**src/rtl/inst_fetch_pkg.sv**
```systemverilog
// Shared fetch-stage types and constants: widths, reset PC, FSM encoding,
// queue entry layout and PC alignment helper.
package inst_fetch_pkg;
   localparam int          XLEN         = 64;
   localparam int          INST_W       = 32;
   localparam logic [63:0] RESET_PC_DEF = 64'h0000_0000_8000_0000;
   localparam logic [31:0] NOP_INST     = 32'h0000_0013;

   typedef enum logic [1:0] {
      ST_IDLE = 2'd0,
      ST_REQ  = 2'd1,
      ST_WAIT = 2'd2,
      ST_HOLD = 2'd3
   } fetch_state_t;

   typedef struct packed {
      logic [XLEN-1:0]   pc;
      logic [INST_W-1:0] inst;
   } fq_entry_t;

   function automatic logic [XLEN-1:0] align_pc(input logic [XLEN-1:0] a);
      return {a[XLEN-1:2], 2'b00};
   endfunction
endpackage

```
**src/rtl/inst_fetch_if.sv**
```systemverilog
// Fetch-stage bus bundle: instruction-memory request/response port plus the
// decode-side valid/ready queue head.
interface inst_fetch_if;
   import inst_fetch_pkg::*;

   logic              imem_req;
   logic [XLEN-1:0]   imem_addr;
   logic              imem_gnt;
   logic              imem_rvalid;
   logic [INST_W-1:0] imem_rdata;
   logic              id_valid;
   logic              id_ready;
   logic [XLEN-1:0]   id_pc;
   logic [INST_W-1:0] id_inst;

   modport master (
      output imem_req, imem_addr,
      input  imem_gnt, imem_rvalid, imem_rdata,
      output id_valid, id_pc, id_inst,
      input  id_ready
   );

   modport slave (
      input  imem_req, imem_addr,
      output imem_gnt, imem_rvalid, imem_rdata,
      input  id_valid, id_pc, id_inst,
      output id_ready
   );
endinterface

```
**src/rtl/inst_fetch_queue.sv**
```systemverilog
// Two-entry {pc,inst} FIFO between fetch and decode; flush wins over any
// simultaneous push/pop.
module fetch_queue
   import inst_fetch_pkg::*;
(
   input  logic      clk,
   input  logic      rst,
   input  logic      push,
   input  logic      pop,
   input  logic      flush,
   input  fq_entry_t wr_entry,
   output fq_entry_t head,
   output logic [1:0] count
);
   fq_entry_t mem [2];
   logic      rd_ptr;
   logic      wr_ptr;
   logic      do_pop;

   assign do_pop = pop && (count != 2'd0);
   assign head   = mem[rd_ptr];

   always_ff @(posedge clk or posedge rst) begin
      if (rst) begin
         mem[0] <= '0;
         mem[1] <= '0;
         rd_ptr <= 1'b0;
         wr_ptr <= 1'b0;
         count  <= 2'd0;
      end else if (flush) begin
         rd_ptr <= 1'b0;
         wr_ptr <= 1'b0;
         count  <= 2'd0;
      end else begin
         if (push) begin
            mem[wr_ptr] <= wr_entry;
            wr_ptr      <= ~wr_ptr;
         end
         if (do_pop)
            rd_ptr <= ~rd_ptr;
         case ({push, do_pop})
            2'b10:   count <= count + 2'd1;
            2'b01:   count <= count - 2'd1;
            default: count <= count;
         endcase
      end
   end
endmodule

```
**src/rtl/inst_fetch.sv**
```systemverilog
// Fetch stage: owns the fetch PC, issues one outstanding imem request at a
// time, queues responses toward decode and applies EX redirects.
module inst_fetch
   import inst_fetch_pkg::*;
#(
   parameter logic [XLEN-1:0] RESET_PC = RESET_PC_DEF
) (
   input  logic            clk,
   input  logic            rst,
   input  logic            br_e,
   input  logic [XLEN-1:0] br_addr,
   inst_fetch_if.master    bus
);
   fetch_state_t    state;
   fetch_state_t    state_nx;
   logic [XLEN-1:0] pc_q;
   logic [XLEN-1:0] req_pc_q;
   logic            drop_q;
   logic            req;
   logic            granted;
   logic            redirect;
   logic            push;
   logic            pop;
   logic            flush;
   logic [1:0]      count;
   logic [1:0]      cnt_after;
   fq_entry_t       wr_entry;
   fq_entry_t       head;

   always_ff @(posedge clk or posedge rst) begin
      if (rst)
         state <= ST_IDLE;
      else
         state <= state_nx;
   end

   // A redirect forces cnt_after to 0, so WAIT/HOLD return to REQ without a separate branch.
   always_comb begin
      state_nx = state;
      case (state)
         ST_IDLE: state_nx = ST_REQ;
         ST_REQ:  if (bus.imem_gnt) state_nx = ST_WAIT;
         ST_WAIT: if (bus.imem_rvalid) state_nx = (cnt_after < 2'd2) ? ST_REQ : ST_HOLD;
         ST_HOLD: if (cnt_after < 2'd2) state_nx = ST_REQ;
         default: state_nx = ST_IDLE;
      endcase
   end

   always_comb begin
      req      = (state == ST_REQ);
      redirect = br_e && (state != ST_IDLE);
      flush    = redirect;
      push     = (state == ST_WAIT) && bus.imem_rvalid && !drop_q && !br_e;
   end

   assign granted = req && bus.imem_gnt;
   assign pop     = bus.id_valid && bus.id_ready;

   always_comb begin
      cnt_after = count;
      if (flush)
         cnt_after = 2'd0;
      else if (push && !pop)
         cnt_after = count + 2'd1;
      else if (!push && pop)
         cnt_after = count - 2'd1;
   end

   // drop_q marks the single outstanding response as stale after a redirect.
   always_ff @(posedge clk or posedge rst) begin
      if (rst) begin
         pc_q     <= RESET_PC;
         req_pc_q <= RESET_PC;
         drop_q   <= 1'b0;
      end else begin
         if (redirect)
            pc_q <= align_pc(br_addr);
         else if (granted)
            pc_q <= pc_q + XLEN'(4);
         if (granted)
            req_pc_q <= pc_q;
         case (state)
            ST_REQ:  if (granted && br_e) drop_q <= 1'b1;
            ST_WAIT: begin
               if (bus.imem_rvalid)
                  drop_q <= 1'b0;
               else if (br_e)
                  drop_q <= 1'b1;
            end
            default: drop_q <= drop_q;
         endcase
      end
   end

   assign wr_entry = '{pc: req_pc_q, inst: bus.imem_rdata};

   fetch_queue u_queue (
      .clk      (clk),
      .rst      (rst),
      .push     (push),
      .pop      (pop),
      .flush    (flush),
      .wr_entry (wr_entry),
      .head     (head),
      .count    (count)
   );

   assign bus.imem_req  = req;
   assign bus.imem_addr = align_pc(pc_q);
   assign bus.id_valid  = (count != 2'd0);
   assign bus.id_pc     = head.pc;
   assign bus.id_inst   = head.inst;
endmodule
```
**src/flat_wrapper.sv**
```systemverilog
// flat-port wrapper written by rule: the top's interface ports become plain ports
module inst_fetch_flat import inst_fetch_pkg::*;
#(
   parameter logic [XLEN-1:0] RESET_PC = RESET_PC_DEF
)
  (clk, rst, br_e, br_addr, bus_imem_req, bus_imem_addr, bus_imem_gnt, bus_imem_rvalid, bus_imem_rdata, bus_id_valid, bus_id_pc, bus_id_inst, bus_id_ready);
  inst_fetch_if bus_i ();
  input  logic clk;
  input  logic rst;
  input  logic br_e;
  input  logic [XLEN-1:0] br_addr;
  output wire logic [$bits(bus_i.imem_req)-1:0] bus_imem_req;
  output wire logic [$bits(bus_i.imem_addr)-1:0] bus_imem_addr;
  input wire logic [$bits(bus_i.imem_gnt)-1:0] bus_imem_gnt;
  input wire logic [$bits(bus_i.imem_rvalid)-1:0] bus_imem_rvalid;
  input wire logic [$bits(bus_i.imem_rdata)-1:0] bus_imem_rdata;
  output wire logic [$bits(bus_i.id_valid)-1:0] bus_id_valid;
  output wire logic [$bits(bus_i.id_pc)-1:0] bus_id_pc;
  output wire logic [$bits(bus_i.id_inst)-1:0] bus_id_inst;
  input wire logic [$bits(bus_i.id_ready)-1:0] bus_id_ready;
  assign bus_imem_req = bus_i.imem_req;
  assign bus_imem_addr = bus_i.imem_addr;
  assign bus_i.imem_gnt = bus_imem_gnt;
  assign bus_i.imem_rvalid = bus_imem_rvalid;
  assign bus_i.imem_rdata = bus_imem_rdata;
  assign bus_id_valid = bus_i.id_valid;
  assign bus_id_pc = bus_i.id_pc;
  assign bus_id_inst = bus_i.id_inst;
  assign bus_i.id_ready = bus_id_ready;
  inst_fetch #(.RESET_PC(RESET_PC)) u_core (.clk(clk), .rst(rst), .br_e(br_e), .br_addr(br_addr), .bus(bus_i));
endmodule
```
**config.mk**
```make
export PLATFORM = ihp-sg13g2
export DESIGN_NAME = inst_fetch_flat
export DESIGN_NICKNAME = d
export VERILOG_FILES = /design/src/rtl/inst_fetch_pkg.sv /design/src/rtl/inst_fetch_if.sv /design/src/rtl/inst_fetch_queue.sv /design/src/rtl/inst_fetch.sv /design/src/flat_wrapper.sv
export SDC_FILE = /design/constraint.sdc
export NUM_CORES = 1
export LEC_CHECK = 0
export BUFFER_PORTS_ARGS = -buffer_cell sg13g2_buf_4
export CELL_PAD_IN_SITES_DETAIL_PLACEMENT = 1
export CELL_PAD_IN_SITES_GLOBAL_PLACEMENT = 2
export CORE_MARGIN = 20
export CORE_UTILIZATION = 30
export DETAILED_ROUTE_END_ITERATION = 6
export MAX_ROUTING_LAYER = Metal4
export PLACE_DENSITY = 0.67
export SYNTH_ARGS = -nofsm -noshare
export SYNTH_HDL_FRONTEND = slang
export SYNTH_SLANG_ARGS = --single-unit
```
**constraint.sdc**
```tcl
create_clock -name clk -period 7.8 [get_ports clk]
set_input_delay 0 -clock clk [delete_from_list [all_inputs] [get_ports clk]]
set_output_delay 0 -clock clk [all_outputs]
set_load 0.005 [all_outputs]
```
==> impl_metrics.json, run 1 <==
{
  "status": "finished, final reports clean",
  "reg2reg_depth": 8,
  "synthXorXnorAreaFrac": 0.00431,
  "wl_metal3_um": 32000,
  "holdPathEnd": "u_core.state[0]",
  "finalCritPeriodShare": 0.310,
  "r2r-start": "u_core.pc_q[2]",
  "synth_comb_area_leader": "multiplexers",
  "grt_overflow": 0,
  "hp-start": "bus_imem_gnt",
  "synth-warning-count": 1,
  "timing.rr.end": "u_core.pc_q[44]",
  "crit_fanout": 8,
  "via_count": 10800,
  "fmaxAchievable_ghz": 0.414,
  "synth_compound_gate_area_share": 0.0556,
  "avgSynthCellArea_um2": 21.9,
  "synthDistinctLibCells": 34,
  "fin_nets": 1788,
  "port_buffers": 257,
  "final_layout_size_suffix_gt1_frac": 0.187,
  "setup_tns_ps": 0,
  "htreeDepth": 3,
  "cp-start-kind": "flip-flop",
  "ant_nets": 0,
  "drtPass1Iterations": 4,
  "grt_pass1_wl_um": 98200,
  "ys_ff_latch": 319,
  "worstPathRequired_ps": 7950,
  "drv_fanout": 0,
  "cp-startpoint": "u_core.pc_q[2]",
  "drv_slew": 0,
  "grt_max_degree": 9,
  "root_buffer": "buf_16",
  "finalWirelength_um": 65900,
  "syn2layout_area_growth_pct": 29.0,
  "place_inst": 1538,
  "vdd.ir_drop.worst_v": 0.00138,
  "die_h_um": 340,
  "powerDensity_mw_per_mm2": 153,
  "antennaDiodeCount": 0,
  "pin_count": 264,
  "cp_data_arrival_time_ps": 2570,
  "netlist_top_cells_area": "dfrbpq_1 (58%), mux2_1 (22%), o21ai_1 (2.4%)",
  "dieWidth_um": 340,
  "ctsResizeCount": 0,
  "viasPerCell": 6.43,
  "rows": 78,
  "place.gp.congestion": 0.689,
  "min_period_ps": 2420,
  "holdWs_ps": 70.8,
  "worstSetupPathType": "flip-flop to flip-flop",
  "endpoint_kind": "flip-flop",
  "worst_slew_pin_slew_ps": 757,
  "antenna_found_initial": 0,
  "drt_iter0_drc": 368,
  "synth-simple-area-share": 0.103,
  "dieArea_mm2": 0.115,
  "synth_cells": 1231,
  "clock-sinks": 319,
  "drc": 0,
  "tap_cells": 0,
  "synth_top_cell_area_share": 0.580,
  "setup_viol": 0,
  "cts_tree": "built",
  "routedWlPerCell_um": 39.1,
  "synth_area_mm2": 0.0269,
  "leakagePower_nw": 3500,
  "drv_cap": 0,
  "maxSlewHeadroom": 0.698,
  "grt_pass1_vias": 12500,
  "synthMuxAreaShare": 0.220,
  "fp.coreArea_mm2": 0.0882,
  "path_clk_slew_ps": 30,
  "fin_cells": 1685,
  "yosys.area.top_type": "dfrbpq_1",
  "hold_viol_final": 0,
  "clock_path_buffers": 3,
  "start_util": 0.305,
  "yosysSeqAreaShare": 0.580,
  "fin_worst_skew_ps": 7.94,
  "grt_usage": 0.102,
  "r2r_slack_ps": 5380,
  "dr_wl_metal4_um": 469,
  "cts_setup_buffers": 0,
  "wl_metal2_um": 33500,
  "rsz0062_at_grt": "false",
  "hold_depth": 4,
  "cts_buffers": 49,
  "hold_path_class": "input pin to flip-flop",
  "hpwlAfterDp_um": 51900,
  "clock_latency_ps": 280
}
layout by cell type, fill, tap and decap left out, drive strengths merged:
master and n:
nand2 78, xor2 3, nor2b 8, or3 9
nand4 26, nor4 14, inv 29, dfrbpq 319
nand2b 12, dlygate4sd3 97, and2 14, or2 4
o21ai 72, or4 3, xnor2 5, buf 454
and4 5, nand3 43, mux2 327, a21o 9
a221oi 7, nor3 21, and3 9, tielo 4
a22oi 32, a21oi 31, nor2 36, nand3b 14
area by class of cell:
cell class	count	area [µm²]
fillers	5669	53400
clock inverters	1	5.44
multi-input cells	782	10300
flip-flops and latches	319	15600
inverters	28	152
repair buffers	502	6390
tie cells	4	29.0
clock buffers	49	2220
metrics by stage:
step / setup WS, ps / instance area, µm² / utilization / power (mW)
finish: 5380 / 34700 / 0.394 / 5.31
global route: 5140 / 34700 / 0.394 / 5.52
CTS: 5350 / 34700 / 0.394 / 5.36
detailed placement: 5360 / 30900 / 0.351 / 3.91
global placement: 5360 / 30900 / 0.351 / 3.89
floorplan: 2220 / 26900 / - / 3.41
critical path: stages (launching register included):
cell and delay, ps:
dfrbpq_1 270, and4_1 230, nand3_1 360, nor3_1 530, buf_1 290, buf_1 170, nand2_1 160, or4_2 240
nand3_1 50
cells in the mapped netlist:
library cell	count
mux2_1	326
dfrbpq_1	319
nand2_1	78
o21ai_1	72
buf_1	69
nand3_1	43
nor2_1	34
a22oi_1	32
a21oi_1	31
buf_2	30
inv_1	28
nand4_1	26
nor3_1	19
and2_1	14
nand3b_1	14
nand2b_1	12
nor4_1	11
a21o_1	9
and3_1	9
or3_1	9
nor2b_1	8
a221oi_1	7
and4_1	5
xnor2_1	5
or2_1	4
nor4_2	3
xor2_1	3
buf_8	2
nor2_2	2
nor3_2	2
or4_1	2
mux2_2	1
or4_2	1
tielo	1
state kept, by name (all words and copies together) (netlist names):
name                   count
u_core.u_queue.mem       188
u_core.drop_q              1
u_core.pc_q               62
u_core.req_pc_q           62
u_core.u_queue.rd_ptr      1
u_core.u_queue.count       2
u_core.state               2
u_core.u_queue.wr_ptr      1
report_power, final:
part	internal, mW	switching [mW]
Combinational	0.549	0.351
Clock	0.915	0.490
Sequential	2.76	0.237
Total	4.23	1.08
cell families (layout without fill, tap and decap cells):
kind of cell | Yosys count | in the layout
AOI/OAI and AO/OA | 151 | 151
xor gates and xnor gates | 8 | 8
buffers and inverters | 129 | 580
DFF | 319 | 319
muxes | 327 | 327
other | 1 | 4
and+or+nand+nor | 296 | 296
layer usage:
layer	track usage	vias up	share of wire
Metal1	-	5553	-
Metal3	0.128	62	0.48
Metal4	0.000768	0	0.0071
Metal2	0.171	5217	0.51
Metal5	-	-	0
worst max path at each step:
stage / endpoint / cells after the start
2_1_floorplan: u_core.drop_q / 1
3_3_place_gp: u_core.pc_q[44] / 8
3_5_place_dp: u_core.pc_q[45] / 8
4_1_cts: u_core.pc_q[45] / 8
5_1_grt: u_core.pc_q[45] / 8
6_report: u_core.pc_q[44] / 8
what timing repair did:
action                                 CTS  global route
endpoints found under the hold margin  131             0
setup endpoints to repair                0             0
hold buffers                            97             0
(Power assumes the default switching activity.)
==> run 2: changes to the inputs <==
--- a/config.mk
+++ b/config.mk
@@ -12,7 +12,7 @@
 export CORE_UTILIZATION = 30
 export DETAILED_ROUTE_END_ITERATION = 6
 export MAX_ROUTING_LAYER = Metal4
-export PLACE_DENSITY = 0.67
+export PLACE_DENSITY = 0.69
 export SYNTH_ARGS = -nofsm -noshare
 export SYNTH_HDL_FRONTEND = slang
 export SYNTH_SLANG_ARGS = --single-unit
==> constraint.sdc (replaced) <==
create_clock -name clk -period 2.2 [get_ports clk]
set_input_delay 0 -clock clk [delete_from_list [all_inputs] [get_ports clk]]
set_output_delay 0 -clock clk [all_outputs]
set_load 0.005 [all_outputs]
==> run 2 against run 1 <==
Effect of this change:
- critical path depth is the same
- non-clock buffer count grew 31
- clock power grew to 3.5 times the previous value
- global-route usage grew 0.23 points
- maximum frequency grew 26%
- critical endpoint is now u_core.pc_q[37]
- clock-buffer cell count is the same
- sequential power grew to 3.5 times the previous value
- final cell count grew 1.8%
- sequential share of layout area shrank 0.43 points
- clock skew grew 1.6 ps
- worst hold slack gained 17 ps
- flip-flop and latch count is the same
==> impl_metrics.json, run 2 (synthesis results as in run 1) <==
{
  "grt_pass1_wl_um": 100000,
  "drv_slew": 0,
  "path_clk_slew_ps": 30,
  "place.gp.congestion": 0.695,
  "start_util": 0.305,
  "worstSetupPathType": "flip-flop to flip-flop",
  "fin_area_mm2": 0.0351,
  "viasPerCell": 6.40,
  "hold_depth": 5,
  "drv_fanout": 0,
  "wl_metal2_um": 34400,
  "grt_usage": 0.104,
  "routedWlPerCell_um": 39.6,
  "dr_wl_metal4_um": 528,
  "max_stage_delay_ps": 280,
  "min_period_ps": 1920,
  "final_cell_mix": "mux2_1 (326), dfrbpq_1 (319), buf_4 (263), buf_1 (151), dlygate4sd3_1 (98)",
  "cts_buffers": 49,
  "wl_metal3_um": 32900,
  "grt_pass1_vias": 12600,
  "hold_buffers": 98,
  "syn2layout_area_growth_pct": 30.3,
  "drtPass1Iterations": 4,
  "clock_latency_ps": 280,
  "drv_cap": 0,
  "largest_register_ffs": 188,
  "clock-sinks": 319,
  "timing.rr.end": "u_core.pc_q[37]",
  "regMostFlops": "u_core.u_queue.mem",
  "hold_path_class": "input pin to flip-flop",
  "antennaDiodeCount": 0,
  "setup_tns_ps": 0,
  "rows": 78,
  "hold_viol_final": 0,
  "clockPowerShare": 0.264,
  "p_sw_frac": 0.204,
  "finalWirelength_um": 67900,
  "p_comb_frac": 0.172,
  "finalCritPeriodShare": 0.874,
  "vdd.ir_drop.worst_v": 0.00870,
  "status": "finished, final reports clean",
  "p_sw_mw": 3.84,
  "r2r-start": "u_core.pc_q[11]",
  "endpoint_kind": "flip-flop",
  "rsz0062_at_grt": "false",
  "port_buffers": 257,
  "drt_iter0_drc": 406,
  "powerDensity_mw_per_mm2": 538,
  "grt_max_degree": 9,
  "worstPathRequired_ps": 2350,
  "holdPathEnd": "u_core.drop_q",
  "pin_count": 264,
  "reg_top3": "u_core.u_queue.mem (188), u_core.pc_q (62), u_core.req_pc_q (62)",
  "fillerInstances": 5649,
  "fin_worst_skew_ps": 9.51,
  "htreeDepth": 3,
  "cts_tree": "built",
  "hpwlAfterDp_um": 52900,
  "antenna_found_initial": 0,
  "grt_overflow": 0,
  "mostFrequentLayoutCell": "mux2_1",
  "crit_chain": "nand3_1 > or3_1 > nor3_1 > buf_1 > buf_1 > nand4_1 > or3_1 > nand3_1",
  "worst_slew_pin_slew_ps": 426,
  "final_util": 0.398,
  "dieArea_mm2": 0.115,
  "cp_slowest_cell": "dfrbpq_1",
  "ant_nets": 0,
  "tap_cells": 0,
  "power_frac_seq": 0.564,
  "drc": 0,
  "intPower_mw": 15.0,
  "fmaxAchievable_ghz": 0.520,
  "leakagePower_nw": 3480,
  "die_h_um": 340,
  "maxSlewHeadroom": 0.830,
  "crit_family": "simple AND/OR/NAND/NOR gates",
  "cp_data_arrival_time_ps": 2070,
  "setup_viol": 0,
  "fin_nets": 1819,
  "root_buffer": "buf_16",
  "place_area_mm2": 0.0312,
  "hp-start": "bus_imem_gnt",
  "fp.coreArea_mm2": 0.0882,
  "cp-start-kind": "flip-flop",
  "path_buf_inv": 2,
  "via_count": 11000,
  "crit_fanout": 8,
  "dieWidth_um": 340,
  "r2r_slack_ps": 280,
  "cts_setup_buffers": 0,
  "ctsResizeCount": 0,
  "clock_path_buffers": 3,
  "final_layout_size_suffix_gt1_frac": 0.200,
  "reg2reg_depth": 8
}
## run 2: cell count changes in the layout (fill, tap and decap cells not counted)
cell / delta
inv_1: -1
inv_4: +1
buf_2: +20
buf_1: +3
buf_4: +6
buf_8: +1
dlygate4sd3_1: +1
## run 2: through the flow
stage | std cells | power, mW | hold WS, ps | worst slack (ps)
final | 1716 | 18.9 | 87.5 | 277
after detailed placement | 1568 | 13.9 | 176 | 315
after floorplan | 1234 | 12.0 | 82.6 | 604
after global routing | 1716 | 19.6 | 63.8 | 113
after CTS | 1716 | 19.0 | 38.0 | 287
after global placement | 1568 | 13.8 | 171 | 336
## run 2: cell type report
cell class,instances,area (µm²),area share
flip-flops and latches,319,15600,0.446
inverters,28,158,0.00450
tie cells,4,29.0,0.000828
multi-input cells,782,10300,0.294
clock buffers,49,2220,0.0634
repair buffers,533,6720,0.192
clock inverters,1,5.44,0.000155
## run 2: power by group through the flow
stage	logic (mW)	clock network (mW)	registers [mW]
final	3.24	4.98	10.6
after global routing	3.57	5.25	10.8
after CTS	3.33	5.04	10.7
after detailed placement	3.18	0	10.7
after global placement	3.17	0	10.7
after floorplan	1.62	0	10.3
## run 2: worst reg2reg max path: stages, from the launching register on
cell and delay [ps]:
dfrbpq_1 280, nand3_1 260, or3_1 240, nor3_1 240
buf_1 230, buf_1 180, nand4_1 170, or3_1 160
nand3_1 40
## run 2: routing by layer
metal / GRT usage / share of wire / vias to the layer above
Metal1: - / - / 5623
Metal2: 0.172 / 0.51 / 5288
Metal3: 0.132 / 0.48 / 72
Metal4: 0.000768 / 0.0078 / 0
Metal5: - / 0 / -
## run 2: worst max path at each step
stage / startpoint / endpoint / depth (start not counted)
floorplan: rst / u_core.drop_q / 1
detailed placement: u_core.pc_q[11] / u_core.pc_q[37] / 8
CTS: u_core.pc_q[11] / u_core.pc_q[37] / 8
finish: u_core.pc_q[11] / u_core.pc_q[37] / 8
global placement: u_core.pc_q[11] / u_core.pc_q[37] / 8
global route: u_core.pc_q[11] / u_core.pc_q[37] / 8
